## src/rtl/multiplier_pkg.sv

```systemverilog
// Shared constants and types for the Barrett multiplier/reducer family.
// DATA_LENGTH must be even; the precompute rejects moduli wider than DATA_LENGTH/2.
package multiplier_pkg;

    localparam int DATA_LENGTH = 64;
    localparam int CNT_W       = $clog2(DATA_LENGTH + 1);

    typedef enum logic [1:0] {
        IDLE,
        BITLEN,
        DIVIDE,
        DONE
    } precomp_state_t;

endpackage

```

## src/rtl/bitlen_enc.sv

```systemverilog
// Combinational bit-length encoder: index of the most significant set bit plus one, 0 for zero.
module bitlen_enc
    import multiplier_pkg::*;
(
    input  logic [DATA_LENGTH-1:0] data_i,
    output logic [DATA_LENGTH-1:0] bitlen_o
);

    always_comb begin
        bitlen_o = '0;
        for (int i = 0; i < DATA_LENGTH; i++) begin
            if (data_i[i]) bitlen_o = DATA_LENGTH'(i + 1);
        end
    end

endmodule

```

## src/rtl/barrett_precomp_bs.sv

```systemverilog
// Barrett constant precompute: k = bitlen(m), mu = floor(2^(2k)/m) by bit-serial
// restoring division, one quotient bit per cycle, presented with a one-cycle valid.
module barrett_precomp_bs
    import multiplier_pkg::*;
(
    input  logic                   clk_i,
    input  logic                   rst_ni,
    input  logic                   start_i,
    input  logic [DATA_LENGTH-1:0] m_i,
    output logic                   busy_o,
    output logic                   valid_o,
    output logic                   err_o,
    output logic [DATA_LENGTH-1:0] m_o,
    output logic [DATA_LENGTH-1:0] m_bl_o,
    output logic [DATA_LENGTH-1:0] mu_o
);

    localparam logic [DATA_LENGTH-1:0] K_MAX = DATA_LENGTH'(DATA_LENGTH / 2);

    precomp_state_t         state_q, state_d;
    logic [DATA_LENGTH-1:0] m_reg_q, m_reg_d;
    logic [DATA_LENGTH-1:0] k_q, k_d;
    logic                   err_q, err_d;
    logic [DATA_LENGTH:0]   rem_q, rem_d;
    logic [DATA_LENGTH-1:0] q_q, q_d;
    logic [CNT_W-1:0]       cnt_q, cnt_d;
    logic                   valid_q, valid_d;
    logic                   err_o_q, err_o_d;
    logic [DATA_LENGTH-1:0] m_o_q, m_o_d;
    logic [DATA_LENGTH-1:0] m_bl_q, m_bl_d;
    logic [DATA_LENGTH-1:0] mu_q, mu_d;

    logic [DATA_LENGTH-1:0] bl;
    logic [CNT_W-1:0]       two_k;
    logic [DATA_LENGTH:0]   t;
    logic                   ge;

    bitlen_enc u_bitlen (
        .data_i   (m_reg_q),
        .bitlen_o (bl)
    );

    // The single dividend 1-bit of 2^(2k) enters on the first DIVIDE cycle (cnt == 2k).
    assign two_k = {k_q[CNT_W-2:0], 1'b0};
    assign t     = (rem_q << 1) | {{DATA_LENGTH{1'b0}}, (cnt_q == two_k)};
    assign ge    = (t >= {1'b0, m_reg_q});

    always_comb begin
        state_d  = state_q;
        m_reg_d  = m_reg_q;
        k_d      = k_q;
        err_d    = err_q;
        rem_d    = rem_q;
        q_d      = q_q;
        cnt_d    = cnt_q;
        valid_d  = 1'b0;
        err_o_d  = err_o_q;
        m_o_d    = m_o_q;
        m_bl_d   = m_bl_q;
        mu_d     = mu_q;
        case (state_q)
            IDLE: begin
                if (start_i) begin
                    m_reg_d = m_i;
                    state_d = BITLEN;
                end
            end
            BITLEN: begin
                k_d     = bl;
                rem_d   = '0;
                q_d     = '0;
                state_d = DIVIDE;
                // Rejected moduli still spend one DIVIDE cycle so the result lands
                // after E0+2, the same timing as a k=0 division.
                if (m_reg_q == '0 || bl > K_MAX) begin
                    err_d = 1'b1;
                    cnt_d = '0;
                end else begin
                    err_d = 1'b0;
                    cnt_d = {bl[CNT_W-2:0], 1'b0};
                end
            end
            DIVIDE: begin
                rem_d = ge ? (t - {1'b0, m_reg_q}) : t;
                q_d   = {q_q[DATA_LENGTH-2:0], ge};
                if (cnt_q == '0) begin
                    state_d = DONE;
                    valid_d = 1'b1;
                    err_o_d = err_q;
                    m_o_d   = m_reg_q;
                    m_bl_d  = k_q;
                    mu_d    = err_q ? '0 : q_d;
                end else begin
                    cnt_d = cnt_q - CNT_W'(1);
                end
            end
            DONE:    state_d = IDLE;
            default: state_d = IDLE;
        endcase
    end

    always_ff @(posedge clk_i or negedge rst_ni) begin
        if (!rst_ni) begin
            state_q <= IDLE;
            m_reg_q <= '0;
            k_q     <= '0;
            err_q   <= 1'b0;
            rem_q   <= '0;
            q_q     <= '0;
            cnt_q   <= '0;
            valid_q <= 1'b0;
            err_o_q <= 1'b0;
            m_o_q   <= '0;
            m_bl_q  <= '0;
            mu_q    <= '0;
        end else begin
            state_q <= state_d;
            m_reg_q <= m_reg_d;
            k_q     <= k_d;
            err_q   <= err_d;
            rem_q   <= rem_d;
            q_q     <= q_d;
            cnt_q   <= cnt_d;
            valid_q <= valid_d;
            err_o_q <= err_o_d;
            m_o_q   <= m_o_d;
            m_bl_q  <= m_bl_d;
            mu_q    <= mu_d;
        end
    end

    assign busy_o  = (state_q != IDLE);
    assign valid_o = valid_q;
    assign err_o   = err_o_q;
    assign m_o     = m_o_q;
    assign m_bl_o  = m_bl_q;
    assign mu_o    = mu_q;

endmodule

```

## config.mk

```make
export PLATFORM = asap7
export DESIGN_NAME = barrett_precomp_bs
export DESIGN_NICKNAME = d
export VERILOG_FILES = /design/src/rtl/multiplier_pkg.sv /design/src/rtl/bitlen_enc.sv /design/src/rtl/barrett_precomp_bs.sv
export SDC_FILE = /design/constraint.sdc
export NUM_CORES = 1
export LEC_CHECK = 0
export ABC_CLOCK_PERIOD_IN_PS = 740
export BUFFER_PORTS_ARGS = -buffer_cell BUFx2_ASAP7_75t_R
export CAP_MARGIN = 5
export CORE_ASPECT_RATIO = 2
export CORE_MARGIN = 0.75
export CORE_UTILIZATION = 60
export CORNER = BC
export DETAILED_ROUTE_END_ITERATION = 10
export PLACE_DENSITY = 0.84
export SYNTH_ARGS = -nofsm -noshare
export SYNTH_HDL_FRONTEND = slang
export SYNTH_HIERARCHICAL = 1
export SYNTH_MINIMUM_KEEP_SIZE = 0
export SYNTH_SLANG_ARGS = --single-unit
```

## constraint.sdc

```tcl
# times in ps, capacitances in fF
create_clock -name clk_i -period 740 [get_ports clk_i]
set_input_delay 111 -clock clk_i [delete_from_list [all_inputs] [get_ports clk_i]]
set_output_delay 111 -clock clk_i [all_outputs]
set_load 1 [all_outputs]
```

==> results.md, run 1 <==
- Hold path depth: 1
- First-pass GRT wire length: 14,400 um
- CTS max path bufs: 3
- Final ANT Viol Nets: 0
- CTS Buf Count: 21
- Antenna cell count: 0
- WL M2: 2660 um
- Min Tclk post-route: 497 ps
- Cell leakage power: 239 nW
- Sink Count: 459
- Max layer used: M5
- Post_cts resized: 0
- Crit Path Max Fanout: 130
- H-tree depth reported by CTS: 1
- Total track usage: between 10% and 20%
- Average routed wire per standard cell: 2.46 um
- Mapped Cells: 3,004
- RD Place Congestion: roughly 0.64
- Top-level port count: between 200 and 300
- Status: complete, no violations
- CTS clk-pin slew, worst paths: 16 ps
- Core area: 685 sq um
- VDD IR max: 3.79 mV
- Vias in the first global route: approximately 27k
- Gr ovfl total: 0
- HPWL after DPL: 7170 um
- Fmax: ~2.0 GHz
- Largest net degree at the start of global routing: 131
- Critical Path Sink: m_o[14]
- Nets: between 3k and 4k
- Slew Viols, Final: 0
- RSZ-0062 raised after global routing: no
- Layout Utilization: between 60% and 70%
- R2r endpoint: m_o[14]
- Die Span X: 20.1 um
- Worst Hold Class: flip-flop to flip-flop
- Layout Skew: around 12 ps
- Synth warn: 33
- Yosys reg bits: 459
- R2r setup slk: 243 ps
- WL M3: 5470 um
- Std-Cell Rows: 137
- Hold Violations, Final: 0
- Share of cells above drive strength 1: 28.8%
- Setup TNS: 0 ps
- Mean Syn Cell Area: ~0.14 sq um
- 1st-iter DRT viols: 858
- Die height: 38.6 um
- Setup WS post-layout: 243 ps
- Post-route clock period utilization: 67.2%
- Main synth FF type: DFFASRHQNx1
- Final Setup Violations: 0
- Worst slew margin: approximately 2.2%
- Slew @ Worst Pin: 313 ps
- Worst Setup End Kind: flip-flop
- P&R area growth vs syn: 10.4%
- Startpoint types: flip-flop
- Post-Place Setup Slack: roughly 280 ps
- WS Path Type: flip-flop to flip-flop
- Via-per-instance ratio: 7.61
- R2R cell count: 8
- Drt total wl: approximately 9500 um
- Register area share after synthesis: roughly 42%
- CTS Hold Bufs: 0
- CTS tree: done
- Initial Util: around three fifths
- Worst path required time: 803 ps
- DR pass1 iterations: 4
- Post-Synthesis Cell Area: 413 sq um
- Clock Latency Late Sink: 77 ps
- PD cells: 13,600 nW/um^2
- Ys async rst share: 100%
- Reg2reg start: state_q[1]
- Unique masters post-synth: between 50 and 60
- DRC Markers: 0
- M4 wire length: 834 um
- Critical Path AT: 561 ps
- Post-CTS Setup Inserts: 0
- Port bufs: 261
- Root Buffer: BUFx8
- Max cap viols: 0
- Die area: 774 sq um
- Vias: 29.5k
- Final Power: 6.22 mW
- CP Launch Point: state_q[1]
- Commonest non-fill, non-tap cells in the layout: DFFASRHQNx1, TIEHIx1, INVx1, AO21x1, BUFx2
-- report_power, final --
part           internal [mW]  total (mW)  switching [mW]
Sequential              1.46        1.90           0.440
Clock                  0.304       0.621           0.317
Combinational           1.83        3.69            1.87
-- Yosys cell counts (all sizes together) (2+ instances only) --
cell type  count  area, sq um
DFFASRHQN    459          174
INV          379         16.7
AO21         334         29.2
BUF          234         18.2
OA21         189         19.3
NOR2         160         14.0
AND2         158         13.9
XNOR2        129         20.9
NAND2        123         10.8
OR3          116         10.2
OA211         94         11.0
AOI21         87         10.1
OR2           79         6.91
OAI21         73         8.51
AND3          69         6.04
AO32          51         5.96
AO22          46         6.08
AND4          34         3.47
MAJ           29         3.81
OR4           28         2.92
AO221         26         3.79
NAND3         22         3.66
OA31          18         3.94
OR5           17         2.00
AND5          10         1.17
OAI22          9         1.31
XOR2           8         1.28
NOR3           6        0.962
AOI211         5        0.875
AO31           4        0.933
AOI221         2        0.408
-- critical path, cell delays in order (launching register included) --
cell and delay, ps:
DFFASRHQNx1 96, INVx1 19, BUFx3 42, AND2x2 23, BUFx3 42, AND4x2 46, NAND2x2 11, BUFx6f 34
OA21x2 51
-- worst min path at each step --
stage	from	to	slack (ps)
after floorplan	mu_o[10]	mu_o[10]	37
after global placement	mu_o[26]	mu_o[26]	38
after detailed placement	mu_o[9]	mu_o[9]	38
after CTS	mu_o[9]	mu_o[9]	38
after global routing	mu_o[26]	mu_o[26]	39
final	mu_o[9]	mu_o[9]	38
-- sequential cells by signal, summed over array words and instances (netlist names) --
signal and cells:
err_o 1, state_q 2, k_q 64, rem_q 64, valid_o 1, err_q 1, q_q 63, mu_o 64
m_reg_q 64, cnt_q 7, m_o 64, m_bl_o 64
-- logic make-up after synthesis --
| family | Yosys count | synth area share (%) |
|---|---|---|
| fa+ha+maj | 30 | 0.970 |
| compound gates | 941 | 24.7 |
| flops | 459 | 42.1 |
| other cells | 2 | 0.0212 |
| simple gates | 822 | 18.4 |
| buf+inv | 613 | 8.46 |
| xor+xnor | 137 | 5.37 |
-- stage by stage --
stage          hold WS, ps  std cells  instance area [sq um]
2_1_floorplan         36.9       3518                    436
3_3_place_gp          38.0       3840                    447
3_5_place_dp          38.2       3840                    447
4_1_cts               38.3       3874                    456
5_1_grt               39.0       3875                    456
6_report              38.1       3875                    456
-- metal layers --
metal / GRT usage (%) / vias to the layer above
M1: - / 10800
M2: 27.2 / 16500
M3: 35.4 / 1916
M4: 1.93 / 312
M5: 5.53 / 0
M6: 0 / 0
M7: 0 / -
-- area by class of cell --
class	instances	area, sq um
tap	274	7.99
tie	516	22.6
timing repair buffer	283	21.6
clock buffer	29	7.83
clock inverter	5	0.962
sequential	459	174
multi-input combinational	1930	204
inverter	379	16.8
fill	3681	229
Note: power is estimated with default switching activity, not from simulation.
==> run 2, diff against run 1 <==
--- a/config.mk
+++ b/config.mk
@@ -5,7 +5,7 @@
 export SDC_FILE = /design/constraint.sdc
 export NUM_CORES = 1
 export LEC_CHECK = 0
-export ABC_CLOCK_PERIOD_IN_PS = 740
+export ABC_CLOCK_PERIOD_IN_PS = 517
 export BUFFER_PORTS_ARGS = -buffer_cell BUFx2_ASAP7_75t_R
 export CAP_MARGIN = 5
 export CORE_ASPECT_RATIO = 2
==> constraint.sdc (replaced) <==
# times in ps, capacitances in fF
create_clock -name clk_i -period 517 [get_ports clk_i]
set_input_delay 77.55 -clock clk_i [delete_from_list [all_inputs] [get_ports clk_i]]
set_output_delay 77.55 -clock clk_i [all_outputs]
set_load 1 [all_outputs]
==> run 2 against run 1 <==
Net effect: clock skew is 1.4 ps higher; core utilization hardly changed; clock power is 43% higher; critical path type unchanged.
==> results.md, run 2 (synthesis gave the netlist of run 1 again) <==
- Status: complete, no violations
- Crit path max-delay cell type: DFFASRHQNx1
- Cell mode on critical path: AND2x2
- WS Path Type: flip-flop to flip-flop
- Post_cts resized: 0
- Core area: 685 sq um
- 1st-iter DRT viols: around 930
- Slew Viols, Final: 0
- Post-CTS Setup Inserts: 0
- PD cells: between 15,000 and 20,000 nW/um^2
- Fmax: 2.25 GHz
- Cell leakage power: 239 nW
- VDD IR max: 5.04 mV
- Die Span X: ~20 um
- WL M3: 5610 um
- WL M2: 2680 um
- Initial Util: 60.3%
- Root Buffer: BUFx8
- Max stage delay on crit path: approximately 75 ps
- Worst slew margin: between 10 and 15%
- Max cap viols: 0
- Drt total wl: about 10000 um
- CTS tree: done
- Worst Hold Class: input port to flip-flop
- CP delay by family, top: simple AND/OR/NAND/NOR gates
- Nets: 3,662
- RD Place Congestion: ~0.65
- Worst path required time: 583 ps
- Sink Count: 459
- Buffers and inverters on the worst path: 0
- Vias in the first global route: ~27k
- Vias: 29.7k
- Final Setup Violations: 0
- Setup TNS: 0 ps
- Die area: roughly 770 sq um
- Max layer used: M7
- DRC Markers: 0
- Min Tclk post-route: around 440 ps
- Share of cells above drive strength 1: 28.9%
- Final Power: 8.92 mW
- Largest net degree at the start of global routing: 131
- M4 wire length: approximately 870 um
- CTS Buf Count: 21
- Startpoint types: flip-flop
- Std-Cell Rows: 137
- Worst-path cell chain: XNOR2x2, AND2x2, AND2x2, AND2x2, AND3x1, OA211x2, OR5x2, AND2x4, OA211x2, OR3x1
- Die height: 38.6 um
- Commonest non-fill, non-tap cells in the layout: DFFASRHQNx1, TIEHIx1, INVx1, AO21x1, BUFx2
- Layout Skew: 13.5 ps
- CTS clk-pin slew, worst paths: around 28 ps
- Crit Path Max Fanout: 65
- Total track usage: 15.0%
- Hold Violations, Final: 0
- Via-per-instance ratio: approximately 7.7
- HPWL after DPL: around 7500 um
- Average routed wire per standard cell: around 2.5 um
- Top-level port count: 262
- Post-route clock period utilization: 86.0%
- DR pass1 iterations: 4
- Port bufs: 261
- Clock Latency Late Sink: 77 ps
- Final ANT Viol Nets: 0
- First-pass GRT wire length: 14,700 um
- Gr ovfl total: 0
- Antenna cell count: 0
- CTS Hold Bufs: 0
- Critical Path AT: 511 ps
- CTS max path bufs: 3
- Worst Setup End Kind: flip-flop
- P&R area growth vs syn: 10.5%
- RSZ-0062 raised after global routing: no
- H-tree depth reported by CTS: 1
- Layout Utilization: 66.6%
- # fillers: 3,719
- Slew @ Worst Pin: 273 ps
-- run 2: changes by cell type in the layout (fill, tap and decap cells not counted), sizes merged --
cell	previous run	this run
BUF	312	316
INV	382	383
-- run 2: layout make-up --
| type | count | area (sq um) | area share [%] |
|---|---|---|---|
| flip-flops and latches | 459 | 174 | 38.1 |
| clock buffers | 29 | 7.73 | 1.69 |
| clock inverters | 6 | 0.991 | 0.217 |
| tie cells | 516 | 22.6 | 4.94 |
| inverters | 379 | 16.8 | 3.67 |
| multi-input cells | 1930 | 204 | 44.8 |
| repair buffers | 287 | 22.0 | 4.83 |
| well taps | 274 | 7.99 | 1.75 |
-- run 2: path summary, 6_finish.rpt --
check / cells past startpoint / startpoint / slack, ps / end
worst max register to register: 10 / m_reg_q[46] / 73 / rem_q[62]
worst min-delay path: 2 / m_i[35] / 9 / m_reg_q[35]
worst min register to register: 1 / mu_o[29] / 38 / mu_o[29]
max in group asynchronous: 2 / rst_ni / 357 / m_bl_o[52]
min in group asynchronous: 1 / rst_ni / 10 / m_reg_q[27]
worst max-delay path: 10 / m_reg_q[46] / 73 / rem_q[62]
-- run 2: through the flow --
stage,setup WS [ps],hold slack [ps],instance area [sq um],instances
after global routing,69.9,6.86,457,3880
after floorplan,143,36.9,436,3518
after detailed placement,94.6,38.2,448,3845
after CTS,85.0,0.676,457,3880
final,72.5,9.30,457,3880
after global placement,96.4,37.9,448,3845
-- run 2: routing by layer --
layer  GRT usage, %  vias to the layer above
M1                -                    10800
M2             27.6                    16400
M3             36.0                     2078
M4             2.04                      397
M5             6.48                        4
M6           0.0241                        4
M7            0.244                        -
-- run 2: where the power goes --
group	total (mW)	internal [mW]	switching, mW	leakage, nW
combinational	5.33	2.62	2.71	180
clock	0.886	0.429	0.457	8.08
sequential	2.70	2.09	0.615	51.6
total	8.92	5.13	3.78	239
-- run 2: worst register-to-register path, stage delays in order, from the launching register on --
cell and delay (ps):
DFFASRHQNx1 75, XNOR2x2 36, AND2x2 17, AND2x2 18
AND2x2 22, AND3x1 15, OA211x2 27, OR5x2 57
AND2x4 53, OA211x2 99, OR3x1 21
==> run 3, diff against run 2 <==
--- a/config.mk
+++ b/config.mk
@@ -5,7 +5,7 @@
 export SDC_FILE = /design/constraint.sdc
 export NUM_CORES = 1
 export LEC_CHECK = 0
-export ABC_CLOCK_PERIOD_IN_PS = 517
+export ABC_CLOCK_PERIOD_IN_PS = 420
 export BUFFER_PORTS_ARGS = -buffer_cell BUFx2_ASAP7_75t_R
 export CAP_MARGIN = 5
 export CORE_ASPECT_RATIO = 2
@@ -14,6 +14,7 @@
 export CORNER = BC
 export DETAILED_ROUTE_END_ITERATION = 10
 export PLACE_DENSITY = 0.84
+export SETUP_SLACK_MARGIN = 2.0
 export SYNTH_ARGS = -nofsm -noshare
 export SYNTH_HDL_FRONTEND = slang
 export SYNTH_HIERARCHICAL = 1
==> constraint.sdc (replaced) <==
# times in ps, capacitances in fF
create_clock -name clk_i -period 420 [get_ports clk_i]
set_input_delay 63 -clock clk_i [delete_from_list [all_inputs] [get_ports clk_i]]
set_output_delay 63 -clock clk_i [all_outputs]
set_load 1 [all_outputs]
==> run 3 against run 2 <==
Net effect: cell area up 2.1%; clock skew increased by 0.17 ps; largest power group unchanged; combinational power grew 29%; cell count is 3.0% higher; power up 25%; clock-buffer cell count unchanged; sequential share of layout area is 0.78 points lower; clock power increased by 23%; via count increased by 1.8%; sequential power is 18% higher; first-iteration DRC count decreased by 12%; setup slack lost 64 ps.
==> results.md, run 3 (synthesis gave the netlist of run 1 again) <==
- Post-route clock period utilization: 98.0%
- Slew Viols, Final: 0
- HPWL after DPL: 7520 um
- Finished Cell Area: 466 sq um
- Max cap viols: 0
- Crit path max-delay cell type: DFFASRHQNx1
- WS Path Type: flip-flop to flip-flop
- Dpl cells: 3,908
- CTS tree: done
- Port bufs: ~260
- WL M3: between 5000 and 6000 um
- CTS clk-pin slew, worst paths: 17 ps
- Average routed wire per standard cell: between 2 and 2.5 um
- M4 wire length: 915 um
- Post_cts resized: 0
- Share of cells above drive strength 1: between 30% and 40%
- Post-Place Setup Slack: 19.3 ps
- Worst Hold Class: input port to flip-flop
- CTS max path bufs: 3
- Commonest non-fill, non-tap cells in the layout: DFFASRHQNx1, TIEHIx1, INVx1, AO21x1, BUFx2
- Worst hold slack: 4.85 ps
- Slew @ Worst Pin: roughly 220 ps
- Startpoint types: flip-flop
- Post-CTS Setup Inserts: 0
- Largest net degree at the start of global routing: 131
- Nets: 3,778
- Core area: 685 sq um
- Total track usage: 14.9%
- Root Buffer: BUFx8
- Setup WS post-layout: 8.34 ps
- Worst path required time: 475 ps
- Critical Path AT: 466 ps
- Hold wc startpoint: m_i[15]
- Worst slew margin: 31.2%
- DR pass1 iterations: 4
- Min Tclk post-route: around 410 ps
- Die Span X: 20.1 um
- Post-Layout Cell Count: 3,996
- First-pass GRT wire length: approximately 15,000 um
- Fmax: 2.43 GHz
- H-tree depth reported by CTS: 1
- Vias in the first global route: 27.6k
- Final ANT Viol Nets: 0
- PD cells: 23,900 nW/um^2
- Top-level port count: 262
- VDD IR max: 6.41 mV
- Final Setup Violations: 0
- CTS Buf Count: 21
- RD Place Congestion: 0.662
- Initial Util: approximately 60%
- Drt total wl: just under 10,000 um
- CTS Hold Bufs: 43
- Std-Cell Rows: 137
- DRC Markers: 0
- P&R area growth vs syn: 12.8%
- Layout Skew: 13.6 ps
- CP Launch Point: cnt_q[1]
- Gr ovfl total: 0
- Sink Count: 459
- Via-per-instance ratio: 7.57
- Cell mode on critical path: AO21x1
- Vias: 30.2k
- Setup TNS: 0 ps
- 1st-iter DRT viols: 815
- Worst Setup End Kind: flip-flop
- Hold Violations, Final: 0
- Max stage delay on crit path: 54 ps
- Placed inst area: 453 sq um
- Status: complete, no violations
- Crit Path Max Fanout: 5
- Reg2reg start: cnt_q[1]
- Die area: 774 sq um
- Clock Latency Late Sink: 78 ps
- Worst-path cell chain: XNOR2x2, AND4x1, AO21x1, INVx1, FAx1, MAJx2, OA211x2, OA21x2, OR3x1, AO21x1, AO221x1, AO221x1, XNOR2x2, AO21x1, AO32x1
- Antenna cell count: 0
- Cell leakage power: 247 nW
- Die height: slightly below 40 um
- RSZ-0062 raised after global routing: no
- WL M2: approximately 2600 um
run 3: report_power, final:
group / leakage (nW) / total, mW / switching [mW] / internal (mW)
registers: 51.6 / 3.18 / 0.608 / 2.57
clock network: 8.20 / 1.09 / 0.555 / 0.538
logic: 187 / 6.87 / 3.52 / 3.35
run 3: layer usage:
layer | track usage [%] | up-vias | part of all wire, %
M7 | 0.129 | - | 0.15
M1 | - | 11000 | -
M5 | 6.80 | 4 | 7.2
M2 | 27.8 | 16700 | 27
M3 | 35.5 | 2091 | 56
M6 | 0 | 4 | 0
M4 | 2.01 | 396 | 9.4
run 3: cell type report:
cell class / count / area (sq um)
repair buffers: 403 / 31.7
clock buffers: 29 / 7.84
clock inverters: 6 / 0.758
well taps: 274 / 7.99
flip-flops and latches: 459 / 174
tie cells: 516 / 22.6
multi-input cells: 1930 / 204
fillers: 3608 / 219
inverters: 379 / 16.8
run 3: path summary, 6_finish.rpt:
kind / cells past startpoint / end / slack [ps]
worst max-delay path: 15 / rem_q[44] / 8
worst min-delay path: 2 / m_reg_q[15] / 5
worst max register to register: 15 / rem_q[44] / 8
worst min register to register: 1 / mu_o[30] / 38
max in group asynchronous: 3 / m_o[58] / 261
min in group asynchronous: 2 / m_o[22] / 5
run 3: per-stage QoR:
| stage | power (mW) | utilization [%] |
|---|---|---|
| after global placement | 9.92 | 66.2 |
| after global routing | 11.5 | 68.0 |
| after floorplan | 8.87 | - |
| after CTS | 11.1 | 67.9 |
| after detailed placement | 9.98 | 66.2 |
| final | 11.1 | 68.0 |
run 3: critical path: cells and delay by family, from the launching register on:
family                   cells  cell delay, ps
AND/OR/NAND/NOR              2              45
AO/OA/AOI/OAI                8             177
XOR/XNOR                     2              51
adder cells (fa/ha/maj)      2              49
flip-flops                   1              54
buffers and inverters        1              14
